===== src/rtl/siso_ctrl_pkg.sv =====
// Shared types and default sizes for the SISO frame sequencer.
package siso_ctrl_pkg;

  localparam int SISO_WIDTH = 4;
  localparam int SISO_DEPTH = 4;

  typedef enum logic [1:0] {
    IDLE  = 2'd0,
    FLUSH = 2'd1,
    SHIFT = 2'd2,
    DONE  = 2'd3
  } siso_state_t;

  // Counter must hold WIDTH+DEPTH-1, the first SHIFT index counted down from.
  function automatic int siso_cnt_w(input int width, input int depth);
    return $clog2(width + depth);
  endfunction

endpackage


===== src/rtl/siso_cycle_counter.sv =====
// Loadable saturating down-counter used to time the SHIFT phase of a frame.
module siso_cycle_counter
  import siso_ctrl_pkg::*;
#(
  parameter int CW = siso_cnt_w(SISO_WIDTH, SISO_DEPTH)
) (
  input  logic          clk,
  input  logic          clear_n,
  input  logic          load,
  input  logic [CW-1:0] load_val,
  input  logic          en,
  output logic [CW-1:0] cnt,
  output logic          zero
);

  logic [CW-1:0] cnt_r;

  // Load has priority; counting stops at zero instead of wrapping.
  always_ff @(posedge clk) begin
    if (!clear_n) begin
      cnt_r <= {CW{1'b0}};
    end else if (load) begin
      cnt_r <= load_val;
    end else if (en && (cnt_r != {CW{1'b0}})) begin
      cnt_r <= cnt_r - CW'(1);
    end else begin
      cnt_r <= cnt_r;
    end
  end

  assign cnt  = cnt_r;
  assign zero = (cnt_r == {CW{1'b0}});

endmodule


===== src/rtl/siso_frame_ctrl.sv =====
// Frame sequencer for an external DEPTH-stage SISO shift register.
// Optional self-check of the returned word is enabled by defining SISO_CHECK_EN.
module siso_frame_ctrl
  import siso_ctrl_pkg::*;
#(
  parameter int WIDTH = SISO_WIDTH,
  parameter int DEPTH = SISO_DEPTH
) (
  input  logic             clk,
  input  logic             clear_n,
  input  logic             in_valid,
  input  logic [WIDTH-1:0] in_data,
  output logic             in_ready,
  output logic             sr_clear,
  output logic             sr_s_in,
  input  logic             sr_s_out,
  output logic             out_valid,
  output logic [WIDTH-1:0] out_data,
  input  logic             out_ready,
  output logic             busy,
  output logic             err
);

  localparam int            CW         = siso_cnt_w(WIDTH, DEPTH);
  localparam logic [CW-1:0] CNT_LOAD   = CW'(WIDTH + DEPTH - 1);
  localparam logic [CW-1:0] CNT_SAMPLE = CW'(WIDTH);

  siso_state_t      state_r;
  siso_state_t      state_s;
  logic [CW-1:0]    cnt_s;
  logic             cnt_zero_s;
  logic             cnt_load_s;
  logic             cnt_en_s;
  logic [WIDTH-1:0] tx_r;
  logic [WIDTH-1:0] rx_r;
  logic [WIDTH-1:0] rx_shift_s;
  logic [WIDTH-1:0] out_data_r;
  logic             sr_clear_r;
  logic             sr_s_in_r;
  logic             out_valid_r;
  logic             sr_clear_nxt_s;
  logic             sr_s_in_nxt_s;
  logic             out_valid_nxt_s;
  logic             in_ready_s;
  logic             busy_s;
  logic             accept_s;
  logic             sample_s;
  logic             done_entry_s;

  // SHIFT is indexed k = CNT_LOAD - cnt; samples are taken once k >= DEPTH.
  siso_cycle_counter #(
    .CW (CW)
  ) u_cycle_counter (
    .clk      (clk),
    .clear_n  (clear_n),
    .load     (cnt_load_s),
    .load_val (CNT_LOAD),
    .en       (cnt_en_s),
    .cnt      (cnt_s),
    .zero     (cnt_zero_s)
  );

  // State register.
  always_ff @(posedge clk) begin
    if (!clear_n) begin
      state_r <= IDLE;
    end else begin
      state_r <= state_s;
    end
  end

  // Next-state decode.
  always_comb begin
    state_s = state_r;
    case (state_r)
      IDLE: begin
        if (in_valid) state_s = FLUSH;
        else          state_s = IDLE;
      end
      FLUSH: state_s = SHIFT;
      SHIFT: begin
        if (cnt_zero_s) state_s = DONE;
        else            state_s = SHIFT;
      end
      DONE: begin
        if (out_valid_r && out_ready) state_s = IDLE;
        else                          state_s = DONE;
      end
      default: state_s = IDLE;
    endcase
  end

  // Output decode: handshake flags from the current state, D-inputs of the output flops from the next state.
  always_comb begin
    in_ready_s      = (state_r == IDLE);
    busy_s          = (state_r != IDLE);
    accept_s        = in_ready_s && in_valid;
    cnt_load_s      = (state_r == FLUSH);
    cnt_en_s        = (state_r == SHIFT);
    sample_s        = (state_r == SHIFT) && (cnt_s < CNT_SAMPLE);
    done_entry_s    = (state_r == SHIFT) && (state_s == DONE);
    sr_clear_nxt_s  = (state_s == FLUSH);
    sr_s_in_nxt_s   = (state_s == SHIFT) ? tx_r[WIDTH-1] : 1'b0;
    out_valid_nxt_s = (state_s == DONE);
    rx_shift_s      = WIDTH'({rx_r, sr_s_out});
  end

  // Output flops and tx/rx shifters; tx fills with zeros, which become the flush-out bits.
  always_ff @(posedge clk) begin
    if (!clear_n) begin
      sr_clear_r  <= 1'b0;
      sr_s_in_r   <= 1'b0;
      out_valid_r <= 1'b0;
      out_data_r  <= {WIDTH{1'b0}};
      tx_r        <= {WIDTH{1'b0}};
      rx_r        <= {WIDTH{1'b0}};
    end else begin
      sr_clear_r  <= sr_clear_nxt_s;
      sr_s_in_r   <= sr_s_in_nxt_s;
      out_valid_r <= out_valid_nxt_s;
      if (accept_s) begin
        tx_r <= in_data;
      end else if (state_s == SHIFT) begin
        tx_r <= tx_r << 1'b1;
      end else begin
        tx_r <= tx_r;
      end
      if (cnt_load_s) begin
        rx_r <= {WIDTH{1'b0}};
      end else if (sample_s) begin
        rx_r <= rx_shift_s;
      end else begin
        rx_r <= rx_r;
      end
      if (done_entry_s) begin
        out_data_r <= rx_shift_s;
      end else begin
        out_data_r <= out_data_r;
      end
    end
  end

`ifdef SISO_CHECK_EN
  logic [WIDTH-1:0] sent_r;
  logic             err_r;

  // The tx shifter is consumed during SHIFT, so the compare uses a separate copy.
  always_ff @(posedge clk) begin
    if (!clear_n) begin
      sent_r <= {WIDTH{1'b0}};
      err_r  <= 1'b0;
    end else begin
      if (accept_s) sent_r <= in_data;
      else          sent_r <= sent_r;
      if (done_entry_s) begin
        err_r <= (rx_shift_s != sent_r);
      end else if ((state_r == DONE) && (state_s == IDLE)) begin
        err_r <= 1'b0;
      end else begin
        err_r <= err_r;
      end
    end
  end

  assign err = err_r;
`else
  assign err = 1'b0;
`endif

  assign in_ready  = in_ready_s;
  assign busy      = busy_s;
  assign sr_clear  = sr_clear_r;
  assign sr_s_in   = sr_s_in_r;
  assign out_valid = out_valid_r;
  assign out_data  = out_data_r;

endmodule

===== config.mk =====
export PLATFORM = asap7
export DESIGN_NAME = siso_frame_ctrl
export DESIGN_NICKNAME = d
export VERILOG_FILES = /design/src/rtl/siso_ctrl_pkg.sv /design/src/rtl/siso_cycle_counter.sv /design/src/rtl/siso_frame_ctrl.sv
export SDC_FILE = /design/constraint.sdc
export NUM_CORES = 1
export LEC_CHECK = 0
export ABC_AREA = 1
export BUFFER_PORTS_ARGS = -buffer_cell BUFx2_ASAP7_75t_R
export CAP_MARGIN = 20
export CORE_UTILIZATION = 35
export CORNER = BC
export DETAILED_ROUTE_END_ITERATION = 16
export PLACE_DENSITY_LB_ADDON = 0.15
export SYNTH_ARGS = -nofsm -noshare
export SYNTH_HDL_FRONTEND = slang
export SYNTH_SLANG_ARGS = --single-unit

===== constraint.sdc =====
# times in ps, capacitances in fF
create_clock -name clk -period 230 [get_ports clk]
set_clock_uncertainty 10 [all_clocks]
set_input_delay 46 -clock clk [delete_from_list [all_inputs] [get_ports clk]]
set_output_delay 46 -clock clk [all_outputs]
set_load 2 [all_outputs]

==> metrics.txt, run 1 <==
post-route worst hold slack=12.44 ps; MaxCap Viol Count=0; share of the synthesized netlist area taken by xor and xnor gates=0; Post-DRT Antenna Nets=0; final total negative setup slack=0 ps; switching share of power=0.4412; top-level I/O count=19; DRC violations left=0; Port Buffer Count=17; combinational family with the most area after synthesis=simple AND/OR/NAND/NOR gates; Rel. slew slack=0.7724; post-synthesis adder-cell area fraction=0; post-layout minimum cycle time=216.1 ps; Placed Instance Area=17.04 µm²; Die ar.=72.39 µm²; crit-path max FO=5; total track usage=0.04249; final weighted congestion in routability-driven placement=0.4821; Simple-Gate Fraction of Synth Area=0.2704; capture endpoint of the worst hold path=tx_r[0]$_SDFFE_PN0P_; Non-Filler Cell Area, Final=17.34 µm²; final-report setup violation count=0; core box area=40.24 µm²; final cycle utilization of the critical path=0.9396; clock latency of the later-clocked register in the worst-skew pair=33 ps; CP Capture Type=output port; Area growth syn-to-layout=16.91%; via count of the first global-routing pass=945; Filler cells=210; TritonCTS clock tree=done; worst flop-to-flop path startpoint=state_r[1]$_SDFF_PN0_; kind of start point of the critical path=flip-flop; area share of the largest cell type after synthesis=0.3736; initial core utilization=0.3685; Storage cell area=5.540 µm²; synthesized instance count=116; final core utilization=0.4308; htree depth=1; total wire length=219 µm; cells on worst reg2reg path=5; category of the critical setup timing path=reg -> out; Min-Delay Startpoint=in_data[0]; CTS Sinks=19; endpoint of the most critical register-to-register path=out_data[1]$_SDFFE_PN0P_; CTS resizes=0; post-synthesis area per instance=0.1278 µm²; part of the power in combinational logic=0.521; part of the Yosys area used for sequential elements=0.3736; number of warnings issued by yosys=1; critical path arrival=160 ps; count of pins over their slew limit=0; slew at the pin closest to its max-slew limit=72.83 ps; area of combinational cells with multiple inputs=7.319 µm²; hold buffer count at cts=0; Internal Power=0.3770 mW; wire length of the first global-routing pass=374 µm; fraction of the mapped netlist area in compound gates=0.2232; Sequential Power Share=0.388; power density over cell area=38920 mW/mm²; Syn Nets=125; TritonRoute pass-1 iters=2; most frequent cells in the layout=INVx1_ASAP7_75t_R (21), BUFx2_ASAP7_75t_R (21), DFFHQNx1_ASAP7_75t_R (19), NAND2x1_ASAP7_75t_R (11), OAI21x1_ASAP7_75t_R (10); count of vias placed by the detailed router=890; die width=8.508 µm; library cells used by synthesis=24; mapped cell area=14.83 µm²; flop and latch count out of synthesis=19; total setup buffers inserted after CTS=0; Final Hold Viols=0; mean routed wirelength per cell=1.217 µm; maximum vdd drop=7.277 mV; largest net degree at the start of global routing=11; GRT Residual Overflow=0; cts bufs inserted=3; Hold Path Cell Cnt=2; diode insertion count for antenna repair=0; switching pwr=0.2976 mW; worst setup slack for register-to-register paths=51 ps; maximum operating frequency=4627 MHz; cell type contributing the most total cell area after synthesis=DFFHQNx1_ASAP7_75t_R; run status=finished, final reports clean; first-iteration detailed-routing DRC count=18; critical path data required time=174 ps; Leakage Power=9.901 nW; number of standard-cell rows in the floorplan=23; ranking of synthesized cells by area=DFFHQNx1_ASAP7_75t_R (37%), OAI21x1_ASAP7_75t_R (7.9%), NAND2x1_ASAP7_75t_R (6.5%), AOI21x1_ASAP7_75t_R (6.3%), INVx1_ASAP7_75t_R (6.2%); fraction of layout instances using a drive strength above 1=0.3507; vias per cell=4.944; cell at the root of the clock tree=BUFx2_ASAP7_75t_R; sum of net half-perimeters after detailed placement=184.1 µm; setup repair after global routing missed its margin=false; maximum buffer depth of the clock tree=2; clock transition time at the flip-flop clock pins of the worst setup and hold paths=23 ps; floorplan die height=8.508 µm; final net count=144; relative contribution of the clock network to total power=0.090; class of the worst hold path=in -> reg
## cells in the mapped netlist, drive strengths merged
| library cell | count |
|---|---|
| INV | 29 |
| DFFHQN | 19 |
| NAND2 | 12 |
| NOR2 | 10 |
| OAI21 | 10 |
| AOI21 | 8 |
| AND3 | 7 |
| OA21 | 7 |
| NAND3 | 4 |
| BUF | 3 |
| AND2 | 2 |
| AO21 | 2 |
| AO22 | 1 |
| AOI211 | 1 |
| TIELO | 1 |
## how the worst max path moves through the flow
stage	endpoint	startpoint	cells after the start	slack, ps
floorplan	tx_r[2]$_SDFFE_PN0P_	state_r[0]$_SDFF_PN0_	5	62
global placement	out_data[3]$_SDFFE_PN0P_	state_r[1]$_SDFF_PN0_	5	50
detailed placement	out_data[3]$_SDFFE_PN0P_	state_r[1]$_SDFF_PN0_	5	48
CTS	in_ready	state_r[1]$_SDFF_PN0_	3	12
global route	in_ready	state_r[1]$_SDFF_PN0_	3	7
finish	in_ready	state_r[1]$_SDFF_PN0_	3	14
## cell families (layout without fill, tap and decap cells)
family                 after synthesis  in the layout
and+or+nand+nor                     35             35
buffers and inverters               32             50
AOI/OAI and AO/OA                   29             29
DFF                                 19             19
other                                1              1
## worst max-delay path, cell delays in order (launching register included)
cell                  delay [ps]
DFFHQNx1_ASAP7_75t_R          68
NAND2x1_ASAP7_75t_R           33
INVx1_ASAP7_75t_R              9
BUFx2_ASAP7_75t_R             16
## power by group through the flow
stage / Sequential (mW) / Combinational (mW) / Clock, mW
finish: 0.262 / 0.352 / 0.0609
global route: 0.266 / 0.370 / 0.0658
global placement: 0.269 / 0.354 / 0
floorplan: 0.256 / 0.318 / 0
CTS: 0.263 / 0.356 / 0.0627
detailed placement: 0.269 / 0.355 / 0
## flip-flops by register name, indices dropped and copies added (netlist names)
| signal | cells |
|---|---|
| out_data | 4 |
| u_cycle_counter.cnt | 3 |
| out_valid | 1 |
| sr_s_in | 1 |
| tx_r | 4 |
| state_r | 2 |
| sr_clear | 1 |
| rx_r | 3 |
## through the flow
step,power (mW),setup slack [ps],std cells
floorplan,0.5744,61.98,116
CTS,0.6818,12.08,180
global route,0.7018,6.913,180
detailed placement,0.6240,48.04,176
finish,0.6746,13.90,180
global placement,0.6225,49.84,176
## layer usage
| layer | vias up | wire (µm) | track usage |
|---|---|---|---|
| M4 | 10 | 22 | 0.02561 |
| M5 | 0 | 8 | 0.02000 |
| M2 | 454 | 88 | 0.08814 |
| M1 | 390 | - | - |
| M3 | 36 | 100 | 0.07643 |
| M7 | - | 0 | 0 |
| M6 | 0 | 0 | 0 |
## final cells by class
class                           instances  area share
Inverter                               29     0.08999
Timing Repair Buffer                   17     0.07149
Clock buffer                            4     0.01682
Multi-Input combinational cell         64      0.4222
Tap cell                               46     0.07738
Sequential cell                        19      0.3196
Tie cell                                1    0.002523
Note: power is estimated with default switching activity, not from simulation.
==> run 2, diff against run 1 <==
--- a/config.mk
+++ b/config.mk
@@ -5,7 +5,7 @@
 export SDC_FILE = /design/constraint.sdc
 export NUM_CORES = 1
 export LEC_CHECK = 0
-export ABC_AREA = 1
+export ABC_AREA = 0
 export BUFFER_PORTS_ARGS = -buffer_cell BUFx2_ASAP7_75t_R
 export CAP_MARGIN = 20
 export CORE_UTILIZATION = 35
==> metrics.txt, run 2 <==
DRC violations left=0; initial core utilization=0.3612; MaxCap Viol Count=0; diode insertion count for antenna repair=0; Post-DRT Antenna Nets=0; top cell types by occurrence after synthesis=DFFHQNx1_ASAP7_75t_R (19), INVx1_ASAP7_75t_R (18), OA21x2_ASAP7_75t_R (10), AND3x1_ASAP7_75t_R (9), AND2x2_ASAP7_75t_R (8); worst flop-to-flop path startpoint=state_r[1]$_SDFF_PN0_; Rel. slew slack=0.8201; final total power=0.6486 mW; maximum operating frequency=5119 MHz; CTS Sinks=19; Worst path max stage delay=61 ps; Die ar.=69.94 µm²; Syn Nets=120; count of pins over their slew limit=0; number of warnings issued by yosys=1; post-synthesis area per instance=0.1277 µm²; most frequent cells in the layout=BUFx2_ASAP7_75t_R (20), DFFHQNx1_ASAP7_75t_R (19), INVx1_ASAP7_75t_R (18), OA21x2_ASAP7_75t_R (10), AND3x1_ASAP7_75t_R (9); ranking of synthesized cells by area=DFFHQNx1_ASAP7_75t_R (39%), OA21x2_ASAP7_75t_R (7.2%), AND3x1_ASAP7_75t_R (5.6%), INVx1_ASAP7_75t_R (5.6%), AND2x2_ASAP7_75t_R (4.9%); setup repair after global routing missed its margin=false; capture endpoint of the worst hold path=state_r[1]$_SDFF_PN0_; flop and latch count out of synthesis=19; CTS resizes=0; die width=8.363 µm; via count of the first global-routing pass=862; library cell with the highest instance count after synthesis=DFFHQNx1_ASAP7_75t_R; number of standard-cell rows in the floorplan=23; sum of net half-perimeters after detailed placement=169.2 µm; Port Buffer Count=17; Final Hold Viols=0; post-layout minimum cycle time=195.4 ps; Critical Path Slowest Stage Cell=DFFHQNx1_ASAP7_75t_R; first-iteration detailed-routing DRC count=27; fraction of layout instances using a drive strength above 1=0.4453; slew at the pin closest to its max-slew limit=57.58 ps; total track usage=0.04505; clock latency of the later-clocked register in the worst-skew pair=34 ps; kind of start point of the critical path=flip-flop; endpoint of the most critical register-to-register path=out_valid$_SDFF_PN0_; cell type contributing the most total cell area after synthesis=DFFHQNx1_ASAP7_75t_R; hold buffer count at cts=0; most common library cell in the layout ignoring fill and taps=BUFx2_ASAP7_75t_R; cells on worst reg2reg path=5; area share of the largest cell type after synthesis=0.3909; class of the worst hold path=in -> reg; cts bufs inserted=3; crit-path max FO=6; Filler cells=191; maximum vdd drop=9.374 mV; total wire length=228 µm; core box area=39.23 µm²; clock transition time at the flip-flop clock pins of the worst setup and hold paths=24 ps; floorplan die height=8.363 µm; mapped cell area=14.17 µm²; part of the Yosys area used for sequential elements=0.3909; Area growth syn-to-layout=19.13%; mean routed wirelength per cell=1.310 µm; pre-CTS setup slack=42.80 ps; Leakage Power=10.29 nW; wire length of the first global-routing pass=387 µm; GRT Residual Overflow=0; TritonRoute pass-1 iters=2; category of the critical setup timing path=reg -> out; maximum buffer depth of the clock tree=2; synthesized instance count=111; Hold Path Cell Cnt=3; library cells used by synthesis=28; Min-Delay Startpoint=out_ready; power density over cell area=38420 mW/mm²; htree depth=1; Top FF cell, synth=DFFHQNx1_ASAP7_75t_R; vias per cell=5.310; final net count=138; final-report setup violation count=0; top-level I/O count=19; CP Capture Type=output port; final total negative setup slack=0 ps; count of vias placed by the detailed router=924; worst setup slack for register-to-register paths=46 ps; critical path data required time=174 ps; final weighted congestion in routability-driven placement=0.4670; share of synthesized registers carrying an async set or reset=0; worst setup slack after layout=34.64 ps; total setup buffers inserted after CTS=0; cell at the root of the clock tree=BUFx2_ASAP7_75t_R; run status=finished, final reports clean; critical path arrival=139 ps; ordered cell list for the critical path=NAND2x2 > INVx3 > BUFx2; final cycle utilization of the critical path=0.8494; TritonCTS clock tree=done; largest net degree at the start of global routing=25
==> run 2: worst max path at each step <==
| stage | slack [ps] | depth (start not counted) | endpoint | startpoint |
|---|---|---|---|---|
| 4_1_cts | 33 | 3 | in_ready | state_r[1]$_SDFF_PN0_ |
| 5_1_grt | 30 | 3 | in_ready | state_r[1]$_SDFF_PN0_ |
| 2_1_floorplan | 56 | 4 | state_r[0]$_SDFF_PN0_ | state_r[0]$_SDFF_PN0_ |
| 3_3_place_gp | 46 | 5 | state_r[0]$_SDFF_PN0_ | state_r[1]$_SDFF_PN0_ |
| 3_5_place_dp | 43 | 5 | state_r[0]$_SDFF_PN0_ | state_r[1]$_SDFF_PN0_ |
| 6_report | 35 | 3 | in_ready | state_r[1]$_SDFF_PN0_ |
==> run 2: worst max-delay path, delay by kind of cell, from the launching register on <==
kind	cells	cell delay [ps]
buffers and inverters	2	22
flip-flops	1	61
AND/OR/NAND/NOR	1	21
==> run 2: cell type report <==
| type | instances | area, µm² | area share |
|---|---|---|---|
| tie | 1 | 0.04374 | 0.002591 |
| sequential | 19 | 5.540 | 0.3282 |
| tap | 46 | 1.341 | 0.07945 |
| clock buffer | 4 | 0.4520 | 0.02677 |
| inverter | 20 | 1.006 | 0.05959 |
| multi-input combinational | 65 | 7.028 | 0.4162 |
| timing repair buffer | 19 | 1.473 | 0.08722 |
==> run 2: routing by layer <==
metal	track usage	wire length [µm]	vias up
M3	0.07829	96	34
M2	0.1044	105	479
M6	0	0	0
M7	0	0	-
M5	0.01334	8	0
M1	-	-	398
M4	0.02662	17	13
==> run 2: cells by family after synthesis <==
| logic type | count (synthesis) | synth area share |
|---|---|---|
| XOR/XNOR | 2 | 0.02366 |
| adder cells (fa/ha/maj) | 1 | 0.009259 |
| AND/OR/NAND/NOR | 37 | 0.2541 |
| other | 1 | 0.003086 |
| buffers and inverters | 26 | 0.1101 |
| AO/OA/AOI/OAI | 25 | 0.2088 |
| flip-flops | 19 | 0.3909 |
==> run 2: report_power, final <==
part | switching (mW) | total, mW | internal (mW)
combinational | 0.160 | 0.320 | 0.160
sequential | 0.0433 | 0.241 | 0.197
clock | 0.0404 | 0.0875 | 0.0470
total | 0.244 | 0.649 | 0.404
==> run 2: per-stage QoR <==
stage / cell area, µm² / hold slack (ps) / cells / utilization
finish: 16.88 / 23.24 / 174 / 0.4303
global route: 16.88 / 21.87 / 174 / 0.4303
CTS: 16.88 / 22.16 / 174 / 0.4303
detailed placement: 16.43 / 31.32 / 170 / 0.4188
global placement: 16.43 / 31.25 / 170 / 0.4188
floorplan: 14.17 / 29.16 / 111 / -
